This run uses the IHP SG13G2 PDK with a modified .lib file. The gates' delay, capacitance and power values were changed, so the results differ from those of the original IHP SG13G2. The other PDK files (.lef, .gds, wire RC) are unchanged.

$ cat src/rtl/hps_master_bytes_to_packets_pkg.sv
// Shared constants and decoder state for the HPS master byte <-> packet channel path.
// Used by the bytes-to-packets decoder, the packets-to-bytes encoder and their benches.
package hps_master_bytes_to_packets_pkg;

  localparam logic [7:0] SOP_CHAR    = 8'h7A;
  localparam logic [7:0] EOP_CHAR    = 8'h7B;
  localparam logic [7:0] CHAN_CHAR   = 8'h7C;
  localparam logic [7:0] ESC_CHAR    = 8'h7D;
  localparam logic [7:0] ESCAPE_XOR  = 8'h20;

  typedef enum logic [1:0] {
    ST_DATA     = 2'd0,
    ST_ESC      = 2'd1,
    ST_CHAN     = 2'd2,
    ST_CHAN_ESC = 2'd3
  } b2p_state_e;

  // True for any byte that has framing meaning on the link.
  function automatic logic is_special(input logic [7:0] b);
    return (b == SOP_CHAR) || (b == EOP_CHAR) || (b == CHAN_CHAR) || (b == ESC_CHAR);
  endfunction

endpackage

$ cat src/rtl/hps_master_st_out_reg.sv
// One-entry registered Avalon-ST output stage: holds a beat until the sink takes it.
module hps_master_st_out_reg #(
  parameter int CHANNEL_WIDTH = 8
) (
  input  logic                     clk,
  input  logic                     reset_n,
  input  logic                     i_load,
  input  logic [7:0]               i_data,
  input  logic                     i_sop,
  input  logic                     i_eop,
  input  logic [CHANNEL_WIDTH-1:0] i_channel,
  input  logic                     i_ready,
  output logic                     o_valid,
  output logic [7:0]               o_data,
  output logic                     o_sop,
  output logic                     o_eop,
  output logic [CHANNEL_WIDTH-1:0] o_channel
);

  logic                     r_valid;
  logic [7:0]               r_data;
  logic                     r_sop;
  logic                     r_eop;
  logic [CHANNEL_WIDTH-1:0] r_channel;

  // The caller only loads when the slot is empty or being drained this cycle.
  always_ff @(posedge clk or negedge reset_n) begin
    if (!reset_n) begin
      r_valid   <= 1'b0;
      r_data    <= '0;
      r_sop     <= 1'b0;
      r_eop     <= 1'b0;
      r_channel <= '0;
    end else if (i_load) begin
      r_valid   <= 1'b1;
      r_data    <= i_data;
      r_sop     <= i_sop;
      r_eop     <= i_eop;
      r_channel <= i_channel;
    end else if (i_ready) begin
      r_valid   <= 1'b0;
    end
  end

  assign o_valid   = r_valid;
  assign o_data    = r_data;
  assign o_sop     = r_sop;
  assign o_eop     = r_eop;
  assign o_channel = r_channel;

endmodule

$ cat src/rtl/hps_master_bytes_to_packets.sv
// Decodes the escaped host-link byte stream into Avalon-ST packets with SOP/EOP/channel.
// Optional macro HPS_B2P_CHANNEL_FILTER_EN: drop beats not addressed to CHANNEL_ID.
module hps_master_bytes_to_packets
  import hps_master_bytes_to_packets_pkg::*;
#(
  parameter int CHANNEL_WIDTH = 8,
  parameter int CHANNEL_ID    = 0
) (
  input  logic                     clk,
  input  logic                     reset_n,
  output logic                     in_ready,
  input  logic                     in_valid,
  input  logic [7:0]               in_data,
  input  logic                     out_ready,
  output logic                     out_valid,
  output logic [7:0]               out_data,
  output logic                     out_startofpacket,
  output logic                     out_endofpacket,
  output logic [CHANNEL_WIDTH-1:0] out_channel
);

`ifdef HPS_B2P_CHANNEL_FILTER_EN
  localparam bit FILTER_EN = 1'b1;
`else
  localparam bit FILTER_EN = 1'b0;
`endif
  localparam logic [CHANNEL_WIDTH-1:0] ID_CH = CHANNEL_WIDTH'(CHANNEL_ID);

  function automatic logic [CHANNEL_WIDTH-1:0] to_chan(input logic [7:0] b);
    return CHANNEL_WIDTH'(b);
  endfunction

  b2p_state_e               r_state;
  b2p_state_e               w_state_nxt;
  logic                     r_sop_pending;
  logic                     r_eop_pending;
  logic [CHANNEL_WIDTH-1:0] r_channel;

  logic                     w_accept;
  logic                     w_payload;
  logic                     w_emit;
  logic [7:0]               w_byte;
  logic                     w_set_sop;
  logic                     w_set_eop;
  logic                     w_chan_ld;
  logic                     w_out_valid;
  logic [CHANNEL_WIDTH-1:0] w_stage_chan;

  assign in_ready = !w_out_valid || out_ready;
  assign w_accept = in_valid && in_ready;

  always_ff @(posedge clk or negedge reset_n) begin
    if (!reset_n) r_state <= ST_DATA;
    else          r_state <= w_state_nxt;
  end

  always_comb begin
    w_state_nxt = r_state;
    w_payload   = 1'b0;
    w_byte      = in_data;
    w_set_sop   = 1'b0;
    w_set_eop   = 1'b0;
    w_chan_ld   = 1'b0;
    if (w_accept) begin
      case (r_state)
        ST_DATA: begin
          if (in_data == SOP_CHAR)       w_set_sop   = 1'b1;
          else if (in_data == EOP_CHAR)  w_set_eop   = 1'b1;
          else if (in_data == CHAN_CHAR) w_state_nxt = ST_CHAN;
          else if (in_data == ESC_CHAR)  w_state_nxt = ST_ESC;
          else                           w_payload   = 1'b1;
        end
        ST_ESC: begin
          w_payload   = 1'b1;
          w_byte      = in_data ^ ESCAPE_XOR;
          w_state_nxt = ST_DATA;
        end
        ST_CHAN: begin
          if (in_data == ESC_CHAR) begin
            w_state_nxt = ST_CHAN_ESC;
          end else begin
            w_chan_ld   = 1'b1;
            w_state_nxt = ST_DATA;
          end
        end
        ST_CHAN_ESC: begin
          w_chan_ld   = 1'b1;
          w_byte      = in_data ^ ESCAPE_XOR;
          w_state_nxt = ST_DATA;
        end
        default: w_state_nxt = ST_DATA;
      endcase
    end
  end

  // Pending flags clear on every payload beat, even a filtered one.
  always_ff @(posedge clk or negedge reset_n) begin
    if (!reset_n) begin
      r_sop_pending <= 1'b0;
      r_eop_pending <= 1'b0;
      r_channel     <= '0;
    end else begin
      if (w_payload) begin
        r_sop_pending <= 1'b0;
        r_eop_pending <= 1'b0;
      end else begin
        if (w_set_sop) r_sop_pending <= 1'b1;
        if (w_set_eop) r_eop_pending <= 1'b1;
      end
      if (w_chan_ld) r_channel <= to_chan(w_byte);
    end
  end

  assign w_emit = w_payload && (!FILTER_EN || (r_channel == ID_CH));

  hps_master_st_out_reg #(
    .CHANNEL_WIDTH (CHANNEL_WIDTH)
  ) u_out_reg (
    .clk       (clk),
    .reset_n   (reset_n),
    .i_load    (w_emit),
    .i_data    (w_byte),
    .i_sop     (r_sop_pending),
    .i_eop     (r_eop_pending),
    .i_channel (r_channel),
    .i_ready   (out_ready),
    .o_valid   (w_out_valid),
    .o_data    (out_data),
    .o_sop     (out_startofpacket),
    .o_eop     (out_endofpacket),
    .o_channel (w_stage_chan)
  );

  assign out_valid   = w_out_valid;
  assign out_channel = FILTER_EN ? ID_CH : w_stage_chan;

endmodule

$ cat config.mk
export PLATFORM = ihp-sg13g2
export DESIGN_NAME = hps_master_bytes_to_packets
export DESIGN_NICKNAME = d
export VERILOG_FILES = /design/src/rtl/hps_master_bytes_to_packets_pkg.sv /design/src/rtl/hps_master_st_out_reg.sv /design/src/rtl/hps_master_bytes_to_packets.sv
export SDC_FILE = /design/constraint.sdc
export NUM_CORES = 1
export LEC_CHECK = 0
export BUFFER_PORTS_ARGS = -buffer_cell sg13g2_buf_2
export CAP_MARGIN = 10
export CORE_MARGIN = 25
export CORE_UTILIZATION = 25
export CTS_CLUSTER_DIAMETER = 100
export DETAILED_ROUTE_END_ITERATION = 6
export HOLD_SLACK_MARGIN = 0.08
export LIB_FILES = /design/modified/sg13g2_stdcell_typ_1p20V_25C.lib
export SLEW_MARGIN = 10
export SYNTH_ARGS = -nofsm -noshare
export SYNTH_HDL_FRONTEND = slang
export SYNTH_SLANG_ARGS = --single-unit
$ cat constraint.sdc
create_clock -name clk -period 1.7 [get_ports clk]
set_input_delay 0.085 -clock clk [delete_from_list [all_inputs] [get_ports clk]]
set_output_delay 0.085 -clock clk [all_outputs]
set_load 0.02 [all_outputs]
$ cat ihp-sg13g2_excerpts/config.mk
# From ihp-sg13g2/config.mk (excerpt)
# The design's config.mk overrides what is set with ?=.
export DONT_USE_CELLS += \
sg13g2_lgcp_1 \
sg13g2_sighold \
sg13g2_slgcp_1 \
sg13g2_dfrbp_2
export MIN_ROUTING_LAYER    ?= Metal2
export MAX_ROUTING_LAYER    ?= Metal5
$ cat ihp-sg13g2_excerpts/tech.lef
# From ihp-sg13g2/lef/sg13g2_tech.lef (excerpt)
LAYER Metal1
  TYPE ROUTING ;
  DIRECTION HORIZONTAL ;
  PITCH 0.42 ;
  WIDTH 0.16 ;
END Metal1
LAYER Metal2
  TYPE ROUTING ;
  DIRECTION VERTICAL ;
  PITCH 0.48 ;
  WIDTH 0.20 ;
END Metal2
LAYER Metal3
  TYPE ROUTING ;
  DIRECTION HORIZONTAL ;
  PITCH 0.42 ;
  WIDTH 0.20 ;
END Metal3
LAYER Metal4
  TYPE ROUTING ;
  DIRECTION VERTICAL ;
  PITCH 0.48 ;
  WIDTH 0.20 ;
END Metal4
LAYER Metal5
  TYPE ROUTING ;
  DIRECTION HORIZONTAL ;
  PITCH 0.42 ;
  WIDTH 0.20 ;
END Metal5
# From ihp-sg13g2/lef/sg13g2_stdcell.lef (excerpt)
SITE CoreSite
  CLASS CORE ;
  SIZE 0.48 BY 3.78 ;
END CoreSite
$ cat ihp-sg13g2_excerpts/setRC.tcl
# From ihp-sg13g2/setRC.tcl (excerpt)
# Resistance in kohm and capacitance in pF, per um of wire. Final timing uses extracted values instead.
set_layer_rc -layer Metal2 -resistance 2.53519E-03 -capacitance 1.69121E-04
set_layer_rc -layer Metal3 -resistance 1.54329E-03 -capacitance 1.82832E-04
set_layer_rc -layer Metal4 -resistance 6.31424E-04 -capacitance 1.66454E-04
set_layer_rc -layer Metal5 -resistance 6.84051E-04 -capacitance 8.57431E-05
set_wire_rc -signal -resistance 2.07259E-03 -capacitance 1.73072E-04
set_wire_rc -clock -resistance 2.48603E-03 -capacitance 1.44812E-04
$ cat ihp-sg13g2_excerpts/modified/cells.lib
/* modified .lib (not the original values) */
/* An excerpt, not the whole library; the values are the modified ones that the flow read. Cells:
   for some kinds of gate, the type with the most total area after synthesis of run 1. Some cells of
   the worst setup path after synthesis of run 1 are included. Delay tables are given for some arcs
   of that path, cut to the rows and columns near its slews and loads. Where several tables fit an
   arc's edges, the slowest sets its delay; tables that set no delay on this path are left out. The
   other tables are samples, cut to their first index points. Other cells, attributes and tables are
   omitted. */
/* /design/modified/sg13g2_stdcell_typ_1p20V_25C.lib (modified) */
library (sg13g2_stdcell_typ_1p20V_25C) {
  delay_model : table_lookup;
  capacitive_load_unit (1,pf);
  leakage_power_unit : "1pW";
  time_unit : "1ns";
  voltage_unit : "1V";
  nom_voltage : 1.2;
  power_lut_template (POWER_7x7ds1) {
    variable_1 : input_transition_time;
    variable_2 : total_output_net_capacitance;
  }
  lu_table_template (TIMING_DELAY_7x7ds1) {
    variable_1 : input_net_transition;
    variable_2 : total_output_net_capacitance;
  }
  power_lut_template (passive_POWER_7x1ds1) {
    variable_1 : input_transition_time;
  }
  cell (sg13g2_a21oi_2) {
    area : 14.5152;
    pin (Y) {
      direction : "output";
      function : "!((A1*A2)+B1)";
      timing () {
        related_pin : "B1";
        timing_sense : negative_unate;
        timing_type : combinational;
        when : "(A1 * !A2)";
        cell_rise (TIMING_DELAY_7x7ds1) {
          index_1 ("0.174, 0.3294");
          index_2 ("0.0468, 0.078");
          values ( \
            "0.229092, 0.314486", \
            "0.284476, 0.377837" \
          );
        }
      }
    }
    pin (A1) {
      direction : "input";
      capacitance : 0.00790573;
    }
    pin (A2) {
      direction : "input";
      capacitance : 0.00826918;
    }
    pin (B1) {
      direction : "input";
      capacitance : 0.00767055;
    }
  }
  cell (sg13g2_a22oi_1) {
    area : 10.8486;
    cell_leakage_power : 174.97;
    pin (Y) {
      direction : "output";
      function : "!((A1*A2)+(B1*B2))";
    }
    pin (A1) {
      direction : "input";
      capacitance : 0.00422091;
    }
    pin (A2) {
      direction : "input";
      capacitance : 0.00421014;
    }
    pin (B1) {
      direction : "input";
      capacitance : 0.0041315;
    }
    pin (B2) {
      direction : "input";
      capacitance : 0.00410093;
    }
  }
  cell (sg13g2_and2_1) {
    area : 9.072;
    cell_leakage_power : 162.38;
    pin (X) {
      direction : "output";
      function : "(A*B)";
      timing () {
        related_pin : "A";
        timing_sense : positive_unate;
        timing_type : combinational;
        cell_rise (TIMING_DELAY_7x7ds1) {
          index_1 ("0.0186, 0.0966");
          index_2 ("0.001, 0.0234");
          values ( \
            "0.0629826, 0.128328", \
            "0.0935628, 0.159833" \
          );
        }
      }
    }
    pin (A) {
      direction : "input";
      capacitance : 0.00272054;
    }
    pin (B) {
      direction : "input";
      capacitance : 0.00271365;
    }
  }
  cell (sg13g2_buf_8) {
    area : 23.5872;
    cell_leakage_power : 568.006;
    pin (X) {
      direction : "output";
      function : "A";
      timing () {
        related_pin : "A";
        timing_sense : positive_unate;
        timing_type : combinational;
        cell_rise (TIMING_DELAY_7x7ds1) {
          index_1 ("0.174, 0.3294");
          index_2 ("0.001, 0.1872");
          values ( \
            "0.0697828, 0.114611", \
            "0.090768, 0.138229" \
          );
        }
      }
    }
    pin (A) {
      direction : "input";
      capacitance : 0.00985065;
    }
  }
  cell (sg13g2_dfrbpq_1) {
    area : 48.9888;
    cell_leakage_power : 704.512;
    pin (Q) {
      direction : "output";
      function : "IQ";
      timing () {
        related_pin : "CLK";
        timing_sense : non_unate;
        timing_type : rising_edge;
        cell_fall (TIMING_DELAY_7x7ds1) {
          index_1 ("0.0186, 0.0966");
          index_2 ("0.0234, 0.039");
          values ( \
            "0.161021, 0.187673", \
            "0.190077, 0.216834" \
          );
        }
      }
    }
    pin (CLK) {
      direction : "input";
      capacitance : 0.00390525;
      internal_power () {
        rise_power (passive_POWER_7x1ds1) {
          index_1 ("0.0186, 0.0966");
          values ( \
            "0.0111573, 0.0107671" \
          );
        }
      }
    }
    pin (D) {
      direction : "input";
      capacitance : 0.00200166;
    }
    pin (RESET_B) {
      direction : "input";
      capacitance : 0.00717219;
    }
    ff (IQ,IQN) {
      clear : "RESET_B'";
      clocked_on : "CLK";
      next_state : "D";
    }
  }
  cell (sg13g2_inv_1) {
    area : 5.4432;
    cell_leakage_power : 82.5342;
    pin (Y) {
      direction : "output";
      function : "!(A)";
    }
    pin (A) {
      direction : "input";
      capacitance : 0.00275275;
    }
  }
  cell (sg13g2_inv_8) {
    area : 18.144;
    pin (Y) {
      direction : "output";
      function : "!(A)";
      timing () {
        related_pin : "A";
        timing_sense : negative_unate;
        timing_type : combinational;
        cell_rise (TIMING_DELAY_7x7ds1) {
          index_1 ("0.0186, 0.0966");
          index_2 ("0.001, 0.1872");
          values ( \
            "0.0096357, 0.0499305", \
            "0.0177293, 0.0749388" \
          );
        }
      }
    }
    pin (A) {
      direction : "input";
      capacitance : 0.0215527;
    }
  }
  cell (sg13g2_mux2_1) {
    area : 18.144;
    cell_leakage_power : 167.511;
    pin (X) {
      direction : "output";
      function : "(!S*A0)+(S*A1)";
      timing () {
        related_pin : "S";
        timing_sense : negative_unate;
        timing_type : combinational;
        when : "(A0 * !A1)";
        cell_fall (TIMING_DELAY_7x7ds1) {
          index_1 ("0.0186, 0.0966");
          index_2 ("0.001, 0.0234, 0.039");
          values ( \
            "0.112272, 0.165794, 0.195057", \
            "0.139314, 0.192778, 0.222139" \
          );
        }
      }
      internal_power () {
        related_pin : "S";
        rise_power (POWER_7x7ds1) {
          index_1 ("0.0186, 0.0966");
          index_2 ("0.001, 0.0234, 0.039");
          values ( \
            "0.0127982, 0.0133349, 0.0133737", \
            "0.0126695, 0.0131789, 0.0132612" \
          );
        }
      }
    }
    pin (A0) {
      direction : "input";
      capacitance : 0.00297519;
    }
    pin (A1) {
      direction : "input";
      capacitance : 0.00308653;
    }
    pin (S) {
      direction : "input";
      capacitance : 0.00540383;
    }
  }
  cell (sg13g2_nand2_1) {
    area : 7.2576;
    cell_leakage_power : 69.0588;
    pin (Y) {
      direction : "output";
      function : "!(A*B)";
    }
    pin (A) {
      direction : "input";
      capacitance : 0.00349198;
    }
    pin (B) {
      direction : "input";
      capacitance : 0.00360353;
    }
  }
  cell (sg13g2_nand3_1) {
    area : 9.072;
    pin (Y) {
      direction : "output";
      function : "!(A*B*C)";
      timing () {
        related_pin : "C";
        timing_sense : negative_unate;
        timing_type : combinational;
        cell_fall (TIMING_DELAY_7x7ds1) {
          index_1 ("0.0186, 0.0966, 0.174");
          index_2 ("0.0234, 0.039");
          values ( \
            "0.152085, 0.2255", \
            "0.176773, 0.250581", \
            "0.197645, 0.272425" \
          );
        }
      }
    }
    pin (A) {
      direction : "input";
      capacitance : 0.00348452;
    }
    pin (B) {
      direction : "input";
      capacitance : 0.00364148;
    }
    pin (C) {
      direction : "input";
      capacitance : 0.0036048;
    }
  }
  cell (sg13g2_nor2b_1) {
    area : 9.072;
    cell_leakage_power : 134.166;
    pin (Y) {
      direction : "output";
      function : "!(A+!B_N)";
    }
    pin (A) {
      direction : "input";
      capacitance : 0.00382976;
    }
    pin (B_N) {
      direction : "input";
      capacitance : 0.00296837;
    }
  }
  cell (sg13g2_nor2b_2) {
    area : 12.7008;
    pin (Y) {
      direction : "output";
      function : "!(A+!B_N)";
      timing () {
        related_pin : "B_N";
        timing_sense : positive_unate;
        timing_type : combinational;
        cell_fall (TIMING_DELAY_7x7ds1) {
          index_1 ("0.0186, 0.0966, 0.174");
          index_2 ("0.001, 0.0468, 0.078");
          values ( \
            "0.0441312, 0.0817595, 0.104521", \
            "0.0673092, 0.105599, 0.128403", \
            "0.0828337, 0.122003, 0.144864" \
          );
        }
      }
    }
    pin (A) {
      direction : "input";
      capacitance : 0.00742986;
    }
    pin (B_N) {
      direction : "input";
      capacitance : 0.00351142;
    }
  }
  cell (sg13g2_o21ai_1) {
    area : 9.072;
    cell_leakage_power : 157.034;
    pin (Y) {
      direction : "output";
      function : "!((A1+A2)*B1)";
      timing () {
        related_pin : "A1";
        timing_sense : negative_unate;
        timing_type : combinational;
        cell_rise (TIMING_DELAY_7x7ds1) {
          index_1 ("0.0186, 0.0966, 0.174");
          index_2 ("0.001, 0.0234, 0.039");
          values ( \
            "0.046789, 0.156539, 0.231689", \
            "0.0667438, 0.179222, 0.25457", \
            "0.0797188, 0.198635, 0.274259" \
          );
        }
      }
      internal_power () {
        related_pin : "B1";
        rise_power (POWER_7x7ds1) {
          index_1 ("0.0186, 0.0966");
          index_2 ("0.001, 0.0234");
          values ( \
            "0.00150174, 0.00195714", \
            "0.00136574, 0.00174785" \
          );
        }
      }
    }
    pin (A1) {
      direction : "input";
      capacitance : 0.00364127;
    }
    pin (A2) {
      direction : "input";
      capacitance : 0.00360785;
    }
    pin (B1) {
      direction : "input";
      capacitance : 0.0034664;
    }
  }
  cell (sg13g2_or3_1) {
    area : 12.7008;
    cell_leakage_power : 147.527;
    pin (X) {
      direction : "output";
      function : "(A+B+C)";
      timing () {
        related_pin : "A";
        timing_sense : positive_unate;
        timing_type : combinational;
        cell_rise (TIMING_DELAY_7x7ds1) {
          index_1 ("0.0186, 0.0966, 0.174");
          index_2 ("0.001, 0.0234");
          values ( \
            "0.0561641, 0.115011", \
            "0.0917345, 0.150925", \
            "0.115918, 0.176058" \
          );
        }
      }
    }
    pin (A) {
      direction : "input";
      capacitance : 0.00264611;
    }
    pin (B) {
      direction : "input";
      capacitance : 0.00257818;
    }
    pin (C) {
      direction : "input";
      capacitance : 0.00245114;
    }
  }
  cell (sg13g2_xnor2_1) {
    area : 14.5152;
    cell_leakage_power : 142.18;
    pin (Y) {
      direction : "output";
      function : "!(A^B)";
      timing () {
        related_pin : "A";
        timing_sense : non_unate;
        timing_type : combinational;
        cell_rise (TIMING_DELAY_7x7ds1) {
          index_1 ("0.0186, 0.0966, 0.174");
          index_2 ("0.001, 0.0234");
          values ( \
            "0.0451488, 0.154724", \
            "0.0680084, 0.181424", \
            "0.0822092, 0.204485" \
          );
        }
      }
    }
    pin (A) {
      direction : "input";
      capacitance : 0.00758942;
    }
    pin (B) {
      direction : "input";
      capacitance : 0.00686922;
    }
  }
}
# results with the modified .lib
Word level (Yosys, flattened, before mapping):

Cells that the tools add are included.

* logic and storage cells: 58
* output and inout port bits: 20
* flip-flop bits (word level): 31

* equal/unequal tests: 10
* multiplexer cells: 29
* bitwise operators: 1
* reductions and logical operators: 9

Operators by type and width (number)
* 8-bit by 7-bit equality test with 1-bit output (second input constant): 4
* 1-bit two-way mux: 19
* 6-bit two-way mux: 2
* 2-bit two-way mux: 5
* 2-bit case mux with 3 select lines: 1
* 2-bit nonzero test: 3
* 2-bit equality test (second input constant): 2
* 2-bit inequality test (second input constant): 2
* 1-bit case mux with 2 select lines: 2
* 4-bit AND reduction: 1
* 3-bit inequality test (second input constant): 1
* 2-bit by 1-bit equality test with 1-bit output (second input constant): 1
* 2-bit zero test: 1
* 2-bit OR reduction: 1
* 1-bit logical AND: 1
* 1-bit zero test: 1
* 1-bit logical OR: 1
* 1-bit inverter: 1

Depth between registers and ports, before layout:

Gate-level depths: netlist of run 1.

* depth in word-level cells: 8
* gate-level depth with buffers: 6

Cells and area by module:

From an unflattened synthesis of run 1, not the netlist that was laid out.

* cell total of the unflattened synthesis: 106
* area, all modules: 2520.1 µm²

Modules (own cells, without submodules)
* hps_master_st_out_reg: instances 1, area an instance 1382.6 µm², cells an instance 41
* hps_master_bytes_to_packets: instances 1, area an instance 1137.6 µm², cells an instance 65

Least setup slack after synthesis of run 1:

No wires, ideal clock.

* path type: reg-to-reg
* from: reg u_out_reg.r_valid, in the netlist u_out_reg.o_valid
* to: reg u_out_reg.r_channel[2], in the netlist u_out_reg.o_channel[2]
* slack: 757 ps
* stages on the path, launching flop included: 7
* period minus slack after synthesis: 943 ps
* arrival: 850 ps
* path buffers: 1
* cells stage by stage: dfrbpq_1 -> nor2b_2 -> inv_8 -> nand3_1 -> a21oi_2 -> buf_8 -> mux2_1

* word-level cells in the longest chain between the ends: 4

RTL lines
* from (decl): RTL line hps_master_st_out_reg.sv:20 `logic r_valid;`
* from (signal assigned): RTL line hps_master_st_out_reg.sv:29 `r_valid <= 1'b0;`
* from (signal assigned): RTL line hps_master_st_out_reg.sv:35 `r_valid <= 1'b1;`
* from (signal assigned): RTL line hps_master_st_out_reg.sv:41 `r_valid <= 1'b0;`
* 1-bit zero test: RTL line hps_master_bytes_to_packets.sv:49 `assign in_ready = !w_out_valid || out_ready;`
* 1-bit logical OR: RTL line hps_master_bytes_to_packets.sv:49
* via in_ready: RTL line hps_master_bytes_to_packets.sv:11 `output logic in_ready,`
* 1-bit logical AND: RTL line hps_master_bytes_to_packets.sv:50 `assign w_accept = in_valid && in_ready;`
* 1-bit two-way mux: RTL line hps_master_bytes_to_packets.sv:64 `if (w_accept) begin`
* to (signal assigned): RTL line hps_master_st_out_reg.sv:39 `r_channel <= i_channel;`
* to (decl): RTL line hps_master_st_out_reg.sv:24 `logic [CHANNEL_WIDTH-1:0] r_channel;`

The timed path passes the listed nets, and every way through them passes these cells.
A chain may end at the register's enable or synchronous reset.

Final worst setup path of run 1:

* from: reg u_out_reg.r_valid, in the netlist u_out_reg.o_valid
* to: reg u_out_reg.r_channel[1], in the netlist u_out_reg.o_channel[1]

* word-level cells in the longest chain between the ends: 4

RTL lines (RTL line)
* 1-bit zero test: hps_master_bytes_to_packets.sv:49
* 1-bit logical OR: hps_master_bytes_to_packets.sv:49
* 1-bit logical AND: hps_master_bytes_to_packets.sv:50
* 1-bit two-way mux: hps_master_bytes_to_packets.sv:64

Every way passes these cells.

Cells and area after synthesis of run 1, for the excerpt's cell types:

Cells by type
* dfrbpq_1: number 31, area 1518.7 µm²
* mux2_1: number 15, area 272.2 µm²
* o21ai_1: number 9, area 81.6 µm²
* nand2_1: number 8, area 58.1 µm²
* a22oi_1: number 3, area 32.5 µm²
* a21oi_2: number 2, area 29.0 µm²
* and2_1: number 3, area 27.2 µm²
* nand3_1: number 3, area 27.2 µm²
* nor2b_1: number 3, area 27.2 µm²
* buf_8: number 1, area 23.6 µm²
* inv_1: number 4, area 21.8 µm²
* inv_8: number 1, area 18.1 µm²
* xnor2_1: number 1, area 14.5 µm²
* nor2b_2: number 1, area 12.7 µm²
* or3_1: number 1, area 12.7 µm²
* types not in the excerpt (13): number 29, area 353.8 µm²
* total: number 115, area 2531.0 µm²

Slew, load and delay along the worst setup path after synthesis of run 1:

No wires, ideal clock.

* path type: reg-to-reg
* clock arrival at the launching flip-flop: 0.0000 ns

Arc by arc
* dfrbpq_1: timing arc CLK -> Q, edges rise -> fall, slew at the input 0.0000 ns, load capacitance 0.0234 pF, cell delay 0.1542 ns, arrival at the output 0.1542 ns
* nor2b_2: timing arc B_N -> Y, edges fall -> fall, slew at the input 0.0607 ns, load capacitance 0.0237 pF, cell delay 0.0755 ns, arrival at the output 0.2296 ns
* inv_8: timing arc A -> Y, edges fall -> rise, slew at the input 0.0344 ns, load capacitance 0.0453 pF, cell delay 0.0217 ns, arrival at the output 0.2513 ns
* nand3_1: timing arc C -> Y, edges rise -> fall, slew at the input 0.0195 ns, load capacitance 0.0249 pF, cell delay 0.1594 ns, arrival at the output 0.4108 ns
* a21oi_2: timing arc B1 -> Y, edges fall -> rise, slew at the input 0.1761 ns, load capacitance 0.0481 pF, cell delay 0.2335 ns, arrival at the output 0.6442 ns
* buf_8: timing arc A -> X, edges rise -> rise, slew at the input 0.2176 ns, load capacitance 0.0515 pF, cell delay 0.0880 ns, arrival at the output 0.7322 ns
* mux2_1: timing arc S -> X, edges rise -> fall, slew at the input 0.0276 ns, load capacitance 0.0020 pF, cell delay 0.1178 ns, arrival at the output 0.8501 ns

* arrival: 0.8501 ns
* data required time: 1.6074 ns
* slack: 0.7574 ns

# results with the modified .lib
==> results of run 1 <==
[kinds of logic after synthesis]
group / count (synthesis)
DFF: 31
and+or+nand+nor: 34
muxes: 22
xor gates and xnor gates: 1
AOI/OAI and AO/OA: 19
buffers and inverters: 8
[final timing paths]
check                                         endpoint  cells past startpoint  slack, ns
min in group clk                          r_channel[3]                      2       0.11
max in group asynchronous       u_out_reg.o_channel[2]                      3       1.27
worst min register to register            r_channel[0]                      2       0.22
worst max-delay path            u_out_reg.o_channel[1]                      6       0.72
worst max register to register  u_out_reg.o_channel[1]                      6       0.72
worst min-delay path            u_out_reg.o_channel[1]                      1        0.1
[stage by stage]
stage                     hold WS [ns]  power, W  area (µm²)   util  instances
final                           0.0969   0.00194        2980  0.303        161
after global routing            0.0887   0.00202        2980  0.303        161
after CTS                       0.0934   0.00196        2980  0.303        161
after detailed placement         0.219   0.00147        2830  0.289        151
after global placement           0.216   0.00146        2830  0.289        151
after floorplan                  0.160   0.00134        2530      -        115
[final cells by class]
type / count / area [µm²] / area share
multi-input combinational: 76 / 934 / 0.314
inverter: 6 / 47.2 / 0.0158
sequential: 31 / 1520 / 0.510
clock buffer: 10 / 145 / 0.0488
timing repair buffer: 38 / 332 / 0.112
[worst register-to-register path, stage by stage (launching register included)]
cell and delay (ns):
sg13g2_dfrbpq_1 0.14, sg13g2_nor2b_2 0.07, sg13g2_inv_8 0.02, sg13g2_nand3_1 0.22, sg13g2_a21oi_2 0.13, sg13g2_buf_1 0.14, sg13g2_mux2_2 0.17
[cells in the mapped netlist (4+ instances only)]
cell type,n
sg13g2_dfrbpq_1,31
sg13g2_inv_1,4
sg13g2_mux2_1,15
sg13g2_mux2_2,7
sg13g2_nand2_1,8
sg13g2_nand4_1,4
sg13g2_o21ai_1,9
[power by group]
part	internal, W	switching [W]	total (W)
clock network	0.000289	0.000201	0.000491
registers	0.00112	0.0000370	0.00116
logic	0.000157	0.000133	0.000290
[sequential cells by signal, summed over array words and instances, names as in the netlist]
| signal | count |
|---|---|
| r_eop_pending | 1 |
| u_out_reg.o_valid | 1 |
| u_out_reg.o_data | 8 |
| u_out_reg.o_eop | 1 |
| u_out_reg.o_sop | 1 |
| r_sop_pending | 1 |
| r_state | 2 |
| r_channel | 8 |
| u_out_reg.o_channel | 8 |
[layer usage]
| layer | wire, µm | vias up | GRT usage | share of wire |
|---|---|---|---|---|
| Metal5 | 0 | - | 0 | 0 |
| Metal3 | 2480 | 4 | 0.0546 | 0.52 |
| Metal2 | 2210 | 443 | 0.0712 | 0.47 |
| Metal4 | 39 | 0 | 0 | 0.0082 |
| Metal1 | - | 524 | - | - |
==> flow_results.org, run 1 <==
** Placement
- The wire-length estimate of the detail-placed layout is approximately 3700 µm.
- Final Wtd Congestion :: slightly below 0.5
- Port buffer count :: 31
- Prior to clock tree synthesis, the placed netlist has a worst setup slack of between 0.7 and 0.8 ns.

** Route
- Detailed routing inserted a total of slightly below 1000 vias.
- After detailed routing, the number of vias per cell comes to about 6.0.
- For this run, design rule violations remaining after detail routing come to 0.
- Total length of routed wires :: about 4700 µm
- Post-route ant nets :: 0
- The first routing iteration left 18 violations.
- Count of TritonRoute iterations in the first routing pass :: 4
- Dividing the detail-routed wire length by the instance count gives 29.4 µm.

** Timing
- Headroom to the max-slew limit came out at 0.899.
- Pins over their fanout limit :: 0
- FMAX :: 1030 MHz
- Slack of the critical path :: between 0.7 and 0.8 ns
- Actual slew at the worst max-slew pin :: around 0.25 ns
- Setup repair after global routing missed its margin :: no
- Final critical-path required period :: a little under 1 ns
- Final Skew :: slightly below 0.002 ns
- For the final routed database, the setup TNS stands at 0 ns.
- The number of endpoints with negative hold slack in the final report came to 0.
- Final max-slew violation count :: 0
- Post-route fraction of the period consumed by the critical path :: 0.574
- Final setup violation count :: 0

** Synthesis
- For this run, the register share of the synthesized area comes to 0.600.
- The biggest area contributor in the post-synthesis netlist is sg13g2_dfrbpq_1.
- XOR/XNOR share of the synthesized area :: 0.00574
- The share of synthesized area in the top cell type comes to 0.600.
- Of the post-synthesis cell area, the part taken by muxes is 0.163.
- Primary flip-flop cell chosen by synthesis mapping :: sg13g2_dfrbpq_1
- After synthesis, the largest family of logic cells by area is multiplexers.
- In this run the cell area of the synthesized design comes to between 2000 and 3000 µm².
- For this run, the number of Yosys warnings is 1.
- In the post-synthesis netlist, the biggest area contributors are sg13g2_dfrbpq_1, sg13g2_mux2_1, sg13g2_mux2_2.
- Flip-flop and latch count after synthesis :: 31
- Synthesized-area fraction occupied by ao, oa, aoi and oai cells :: 0.0774
- Gate Count Post-Synth :: 115
- Of the total synthesized cell area, the portion taken by AND, OR, NAND and NOR gates is 0.123.
- Avg Cell Area, Syn :: 22.0 µm²
- Distinct cell type count after synthesis :: 28
- Synth Net Count :: 127

** Die
- The floorplan step set the die width to 151 µm.
- 32 I/O pins were placed.
- Number of rows in the core area :: 26
- Starting utilization of the core area :: 0.258
- Placeable core region :: around 9800 µm²
- Tapcells inserted :: 0
- The die covers around 23000 µm².
- Die Height :: 151 µm

** Min path
- The path class of the tightest hold or removal check is in2async.

** Critical path
- Startpoint class of the critical path :: register
- The worst setup path is of the reg2reg kind.
- Ordered cell list for the critical path :: nor2b_2 > inv_8 > nand3_1 > a21oi_2 > buf_1 > mux2_2
- Kind of cell adding the most delay to the critical path :: simple AND/OR/NAND/NOR gates
- The critical path starts at u_out_reg.o_valid.
- STA puts the critical path data required time at around 1.7 ns.
- In this run the critical register-to-register path is launched from u_out_reg.o_valid.
- Cell with the largest stage delay on the worst path :: sg13g2_nand3_1
- Capturing element type of the critical path :: register
- Data on the critical path arrives at its endpoint at between 1 and 1.5 ns.
- Delay of the slowest cell on the worst path :: approximately 0.21 ns
- Of all nets on the critical path, the largest fanout is 8.
- Number of buffers and inverters on the critical path :: 2

** Clock network
- Number of clock sinks :: 31
- No sink is reached through more buffers than the 2 on the longest clock path.
- Clock latency on the worst-skew pair :: 0.13 ns
- Resize count post-CTS :: 0
- Hold repair after CTS inserted 0 buffers.
- # H-tree levels :: 3
- Counting the buffers created by CTS gives 9.
- Setup fix buffers added after clock tree synthesis :: 0
- The tree is rooted in a sg13g2_buf_4.
- Clock tree from TritonCTS :: built
- Clock-pin slew of the registers on the worst-case setup and hold paths :: 0.02 ns

** Cells and area
- Fill cells in the final layout number 640.
- For this run, the post-layout net count is 174.
- Synthesis-to-finish area growth :: 17.6%
- Fraction of layout instances using a drive strength above 1 :: 0.335
- 0 antenna diodes ended up in the layout.
- Leaving out fill and tap cells, the most frequent cells in the layout are sg13g2_buf_2, sg13g2_dfrbpq_1, sg13g2_mux2_1.

** Power
- In this run the power density over the cells is 653 nW/µm².
- Maximum vdd ir drop :: ~0.0050 V
- Reported leakage power :: between 400 and 500 nW

** GRT
- Remaining global-route overflow :: 0
- Wire length of the first global-routing pass :: ~7100 µm
- The via count of the first global-routing pass was ~1000.
- Entering global routing, the biggest net connects 9 pins.
- Global-route total usage across every layer :: 0.0310
- The initial antenna violation count was 0.

** Job
- Number of maximum-capacitance constraint violations :: 0

** Status
- The run finished with clean final reports.
No activity file was read; power rests on OpenSTA's default activity.
==> run 2: changes to the inputs <==
clock period = 0.9 ns   (was 1.7 ns; I/O delays follow)
# results with the modified .lib
==> run 2 against run 1 <==
Net effect:
- die area unchanged
- worst setup slack got worse by 0.67 ns
- via count is 3.3% higher
- sequential share of layout area shrank 3.3 points
- hold slack got worse by 0.0038 ns
- routed wire length shrank 1.1%
- combinational power rose by 100%
- clock power is 120% higher
- critical path depth up 1
- register-to-register slack worse by 0.63 ns
- non-clock buffer count rose by 13
- core utilization up 2.1 points
- critical path type is now in2reg
- critical endpoint is now u_out_reg.o_data[3]
- largest cell class unchanged
- highest routed layer unchanged
==> flow_results.org, run 2 (same netlist as run 1, synthesis figures left out) <==
** Job
- Number of maximum-capacitance constraint violations :: 0 (unchanged)

** Cells and area
- Post-route cell area :: 3190 µm² (+7.0%)
- Commonest cells after routing, fill and taps aside :: sg13g2_buf_2, sg13g2_dfrbpq_1, sg13g2_buf_1
- The post-route non-filler standard cell count is 180 (+12%).
- Fraction of layout instances using a drive strength above 1 :: 0.317 (-0.0187)
- Final design utilization :: 0.325 (+0.0213)
- Number of nets in the final layout :: 187 (+7.5%)
- The final antenna diode count is 0 (unchanged).
- Leading cell type in the layout, fill and taps excluded :: sg13g2_buf_2
- Synthesis-to-finish area growth :: 25.9%

** Timing
- Post-route fraction of the period consumed by the critical path :: 0.937
- Final critical-path required period :: between 0.8 and 0.9 ns
- Final max-slew violation count :: 0 (unchanged)
- Setup repair after global routing missed its margin :: no
- Max_slew headroom :: 0.931 (+0.0320)
- Timing would allow up to 1190 MHz.
- Final setup violation count :: 0 (unchanged)
- The max-fanout violation count was 0 (unchanged).
- Actual slew at the worst max-slew pin :: 0.172 ns (-0.0803 ns)
- The worst clock skew came to 0.00147 ns (-0.000453 ns).
- The number of endpoints with negative hold slack in the final report was 0 (unchanged).

** Power
- The leakage component of the power is 428 nW (-3.4%).
- The power per standard cell area came to 1200 nW/µm² (+84%).
- The maximum resistive drop on vdd is 0.00641 V (+27%).
- The power consumption was 0.00383 W (+97%).

** Route
- The via count normalized by instance count is 5.57 (-7.6%).
- Count of TritonRoute iterations in the first routing pass :: 4 (unchanged)
- The post-detailed-routing wire length came to 4680 µm (-1.1%).
- The detailed-route wire length per cell came to 26.0 µm (-12%).
- The remaining antenna violation count after routing is 0 (unchanged).
- The number of DRC violations after detailed-routing iteration 0 is 27 (+9).
- Vias after detailed routing :: 1003 (+3.3%)
- DRC violation count after routing :: 0 (unchanged)

** Clock network
- The worst-skew pair later-pin latency was 0.13 ns (about the same).
- CTS root buf :: sg13g2_buf_4
- The number of sinks on the clock net came to 31 (unchanged).
- # H-tree levels :: 3 (unchanged)
- Clock buffers created by TritonCTS :: 9 (unchanged)
- Clock tree from TritonCTS :: built
- The post-CTS repair timing setup buffer count was 0 (unchanged).
- The maximum clock path buffer count is 2 (unchanged).
- The clock transition time at the flip-flop clock pins of the worst setup and hold paths was 0.02 ns (about the same).

** Die
- Die Height :: 151 µm (unchanged)
- Placeable core region :: 9810 µm² (unchanged)
- I/O pin count :: 32 (unchanged)
- The standard-cell row count is 26 (unchanged).
- Horiz. Die Dim :: 151 µm (unchanged)
- Starting utilization of the core area :: 0.258 (unchanged)
- Die Footprint :: 22700 µm² (unchanged)
- The number of tapcells is 0 (unchanged).

** Critical path
- The signal arrival time at the worst endpoint is 0.88 ns (-0.13 ns).
- Startpoint class of the critical path :: input pin
- Cell with the largest stage delay on the worst path :: sg13g2_dlygate4sd3_1
- The critical path goes through dlygate4sd3_1 > buf_2 > nor2b_2 > or2_1 > a21oi_2 > buf_1 > mux2_1.
- The maximum cell stage delay along the critical path is 0.22 ns (about the same).
- Number of buffers and inverters on the critical path :: 3 (+1)
- Capturing element type of the critical path :: register
- The critical path is of the in2reg type.
- Broken down by cell family, the worst path's largest delay share belongs to buffers and inverters.
- Critical-path maximum fanout :: 6 (-2)
- Endpoint required time on the critical path :: 0.94 ns (-0.80 ns)

** Status
- Status :: finished clean

** Placement
- The global placer's final weighted congestion was 0.483 (-1.0%).
- Port buffer count :: 31 (unchanged)
- The post-placement cell area is 2880 µm² (+1.6%).
- DP Cell Count :: 157 (+4.0%)
- HPWL after detailed placement :: 3650 µm (-1.2%)

** GRT
- Global-route total usage across every layer :: 0.0308 (-0.000270)
- Maximum number of pins on one net before global-route repair :: 9 (unchanged)
- The initial antenna violation count was 0 (unchanged).
- Remaining global-route overflow :: 0 (unchanged)
- The via count of the first global-routing pass came to 1092 (+5.1%).
- The wire length of the first global-routing pass was 7250 µm (+1.9%).

** Min path
- Class of the most critical hold timing path :: in2reg
[run 2: cell types whose count changed in the layout (fill, tap and decap cells not counted)]
cell and change:
sg13g2_buf_1 +11, sg13g2_buf_2 +1, sg13g2_dfrbpq_1 -1, sg13g2_dfrbpq_2 +1
sg13g2_dlygate4sd3_1 +7, sg13g2_nor2b_1 -1, sg13g2_nor2b_2 +1
[run 2: worst register-to-register path: cells and delay by family (launching register included)]
kind | cells | stage delay (ns)
AND/OR/NAND/NOR | 2 | 0.16
multiplexers | 1 | 0.14
buffers and inverters | 2 | 0.14
flip-flops | 1 | 0.14
AO/OA/AOI/OAI | 1 | 0.13
[run 2: final cells by class]
cell class | instances | area (µm²)
Clock buffer | 16 | 189
Fill cell | 656 | 6630
Inverter | 6 | 47.2
Multi-Input combinational cell | 76 | 938
Sequential cell | 31 | 1520
Timing Repair Buffer | 51 | 492
[run 2: what timing repair did]
action                                 in CTS  in global routing
endpoints found under the hold margin      13                  0
setup endpoints to repair                   0                 12
gates resized for setup                     0                  2
hold buffers                                7                  0
[run 2: through the flow]
stage	setup TNS, ns	setup WS (ns)	hold WS [ns]
after floorplan	-0.216	-0.0236	0.120
after global placement	0	0.0446	0.195
after detailed placement	0	0.0501	0.198
after CTS	0	0.00544	0.0828
after global routing	0	0.0144	0.0952
final	0	0.0571	0.0931
[run 2: worst paths after layout]
kind	from	end	slack, ns	cells after the start
setup / recovery	in_data[2]	u_out_reg.o_data[3]	0.06	7
hold / removal	in_data[1]	u_out_reg.o_data[1]	0.09	3
setup reg to reg	u_out_reg.o_valid	u_out_reg.o_data[3]	0.09	6
hold reg to reg	r_channel[0]	r_channel[0]	0.23	2
max in group asynchronous	reset_n	r_state[0]	0.42	3
min in group asynchronous	reset_n	r_channel[0]	0.28	2
[run 2: report_power, final]
group	total (W)	internal, W	switching [W]
Sequential	0.00219	0.00213	0.0000690
Clock	0.00106	0.000648	0.000407
Combinational	0.000581	0.000326	0.000254
Total	0.00383	0.00310	0.000731
[run 2: routing by layer]
metal   GRT usage  routed length [µm]
Metal5          0                   0
Metal2     0.0661                2290
Metal3     0.0576                2380
Metal4          0                  10
==> run 3: changes to the inputs <==
PLACE_DENSITY_LB_ADDON = 0.12   (was unset)
# results with the modified .lib
==> run 3 against run 2 <==
Net effect:
- die area unchanged
- core utilization shrank 0.15 points
- cell area is 0.46% lower
- register-to-register slack hardly changed
- global-route usage is 0.27 points higher
- maximum frequency up 0.31%
- sequential share of layout area increased by 0.22 points
- clock skew up 0.0017 ns
- combinational power decreased by 0.7%
- cell count is 1.1% lower
- clock-buffer cell count did not move
- highest routed layer unchanged
==> flow_results.org, run 3 (same netlist as run 1, synthesis figures left out) <==
** Timing
- Final max-slew violation count :: 0 (unchanged)
- The shortest clock period the worst path allows after layout came to 0.840 ns (-0.00263 ns).
- Actual slew at the worst max-slew pin :: 0.181 ns (+0.00864 ns)
- Pins over their fanout limit :: 0 (unchanged)
- Count of final hold-check violations :: 0 (unchanged)
- The tightest slew margin relative to the limit is 0.928 (-0.00345).
- Post-route fraction of the period consumed by the critical path :: 0.934 (-0.00292)
- Final Skew :: 0.00317 ns (+0.00170 ns)
- FMAX :: 1190 MHz (+0.31%)
- Setup repair after global routing left no endpoint under its margin.
- Final setup violation count :: 0 (unchanged)
- Slack of the critical path :: 0.0597 ns (+0.00263 ns)

** GRT
- Remaining global-route overflow :: 0 (unchanged)
- Metal2 usage :: 0.0741 (+0.00805)
- Initial antenna violation count :: 0 (unchanged)
- Vias in the first global route :: 1152 (+5.5%)
- The global-route Metal4 utilization is 0.000206 (+0.000206).
- Maximum number of pins on one net before global-route repair :: 9 (unchanged)
- Wire length of the first global-routing pass :: 7750 µm (+6.9%)
- The routing usage on Metal3 came to 0.0606 (+0.00301).
- Global-route total usage across every layer :: 0.0334 (+0.00265)
- Highest-utilization routing layer at the global route stage :: Metal2

** Power
- The clock group share of total power came to 0.278 (+0.002).
- Portion of total power attributed to combinational logic :: 0.150 (-0.002)
- The switching fraction of total power is 0.194 (+0.00365).
- Sequential fraction of design power :: 0.571 (-0.002)
- The leakage component of the power was 429 nW (about the same).
- The internal power was 0.00310 W (-0.12%).
- Power density cells :: 1210 nW/µm² (+0.79%)
- Power Total :: 0.00384 W (+0.33%)
- The maximum resistive drop on vdd was 0.00642 V (+0.14%).
- Switching power summed over all nets :: 0.000747 W (+2.2%)

** Critical path
- The signal arrival time at the worst endpoint is 0.88 ns (about the same).
- The cell count of the worst reg-to-reg path came to 6 (unchanged).
- The data required time of the critical path was 0.94 ns (about the same).
- The combined buffer and inverter count along the critical path came to 3 (unchanged).
- Critical-path maximum fanout :: 6 (unchanged)
- Ordered cell list for the critical path :: dlygate4sd3_1 > buf_2 > nor2b_1 > or2_1 > a21oi_2 > buf_1 > mux2_2
- Capturing element type of the critical path :: register
- Reg-to-reg setup timing slack :: 0.09 ns (about the same)
- Kind of cell adding the most delay to the critical path :: buffers and inverters
- The critical path is of the in2reg type.
- The maximum cell stage delay along the critical path is 0.21 ns (about the same).
- The number of stages on the worst setup path is 7 (unchanged).
- Cell with the largest stage delay on the worst path :: sg13g2_dlygate4sd3_1
- STA classifies the critical path startpoint as an input pin.

** Cells and area
- The utilization after layout was 0.323 (-0.00148).
- The ratio of cells with drive above 1 in the final layout is 0.337 (+0.0204).
- The final antenna diode count is 0 (unchanged).
- Synthesis-to-finish area growth :: 25.3%
- The final net count is 185 (-1.1%).
- The cell area after layout is 3170 µm² (-0.46%).
- The library cells used most frequently in the layout, excluding fill and tap cells, are sg13g2_buf_2, sg13g2_dfrbpq_1, sg13g2_mux2_1.
- Leading cell type in the layout, fill and taps excluded :: sg13g2_buf_2

** Clock network
- The worst-skew pair later-pin latency came to 0.13 ns (about the same).
- The maximum clock path buffer count came to 2 (unchanged).
- The number of H-tree levels was 3 (unchanged).
- Clock buffers created by TritonCTS :: 9 (unchanged)
- Clock-pin slew of the registers on the worst-case setup and hold paths :: 0.03 ns (about the same)
- The number of sinks on the clock net is 31 (unchanged).
- The post-CTS repair timing setup buffer count came to 0 (unchanged).
- Clock tree synthesis selected as its root buffer the cell sg13g2_buf_4.
- TritonCTS built the clock tree.

** Route
- The via count normalized by instance count is 5.72 (+2.6%).
- Post-route ant nets :: 0 (unchanged)
- The post-detailed-routing wire length was 5040 µm (+7.6%).
- The detailed-route via count was 1018 (+1.5%).
- The detailed-route wire length per cell was 28.3 µm (+8.8%).
- 1st-iter DRT viols :: 53 (+96%)
- The count of TritonRoute iterations in the first routing pass was 4 (unchanged).
- The DRC violation count after routing is 0 (unchanged).

** Placement
- The post-placement cell area came to 2880 µm² (unchanged).
- Port buffer count :: 31 (unchanged)
- The post-DP HPWL came to 3920 µm (+7.4%).
- The global placer's final weighted congestion is 0.491 (+1.8%).
- The post-placement worst setup slack was 0.0510 ns (+0.000926 ns).

** Die
- Tapcells inserted :: 0 (unchanged)
- Placeable core region :: 9810 µm² (unchanged)
- The standard-cell row count was 26 (unchanged).
- Starting utilization of the core area :: 0.258 (unchanged)
- Die Height :: 151 µm (unchanged)
- Horiz. Die Dim :: 151 µm (unchanged)
- I/O pin count :: 32 (unchanged)
- The die footprint was 22700 µm² (unchanged).

** Min path
- Class of the most critical hold timing path :: in2async

** Status
- The run finished with clean final reports.

** Job
- The max-cap violation count was 0 (unchanged).
## run 3: cell types whose count changed in the layout (fill, tap and decap cells not counted), sizes merged
| cell | before | now |
|---|---|---|
| dlygate4sd3 | 7 | 6 |
| buf | 60 | 59 |
## run 3: worst paths after layout
kind                                    from                endpoint
hold reg to reg                 r_channel[0]            r_channel[0]
setup reg to reg           u_out_reg.o_valid  u_out_reg.o_channel[1]
hold / removal                       reset_n     u_out_reg.o_data[0]
min in group clk                  in_data[1]     u_out_reg.o_data[1]
setup / recovery                  in_data[2]  u_out_reg.o_channel[1]
max in group asynchronous            reset_n     u_out_reg.o_data[4]
## run 3: layer usage
layer / wire length, µm / up-vias
Metal2: 2510 / 448
Metal1: - / 555
Metal3: 2480 / 15
Metal5: 0 / -
Metal4: 48 / 0
## run 3: worst register-to-register path, stage delays in order (launching register included)
cell             delay (ns)
sg13g2_dfrbpq_2        0.14
sg13g2_nor2b_2         0.07
sg13g2_inv_8           0.02
sg13g2_nand3_1         0.09
sg13g2_a21oi_2         0.13
sg13g2_buf_1           0.11
sg13g2_mux2_2          0.16
## run 3: what timing repair did
item	CTS	global route
endpoints found under the hold margin	12	0
setup endpoints to repair	0	17
resized for setup	0	1
hold buffers	6	0
## run 3: layout make-up
type / count / area (µm²)
Sequential cell: 31 / 1520
Inverter: 6 / 47.2
Clock buffer: 16 / 189
Timing Repair Buffer: 49 / 474
Multi-Input combinational cell: 76 / 942
Fill cell: 658 / 6640
## run 3: power by group through the flow
stage	clock network (W)	registers (W)	logic (W)
after global placement	0	0.00221	0.000567
after detailed placement	0	0.00222	0.000567
after global routing	0.00117	0.00222	0.000624
after floorplan	0	0.00227	0.000250
final	0.00107	0.00220	0.000577
after CTS	0.00109	0.00220	0.000592
## run 3: through the flow
| step | instances | setup TNS [ns] | hold slack (ns) |
|---|---|---|---|
| global placement | 156 | 0 | 0.199 |
| finish | 178 | 0 | 0.0855 |
| floorplan | 115 | -0.216 | 0.120 |
| global route | 178 | 0 | 0.0805 |
| CTS | 178 | 0 | 0.0801 |
| detailed placement | 156 | 0 | 0.198 |
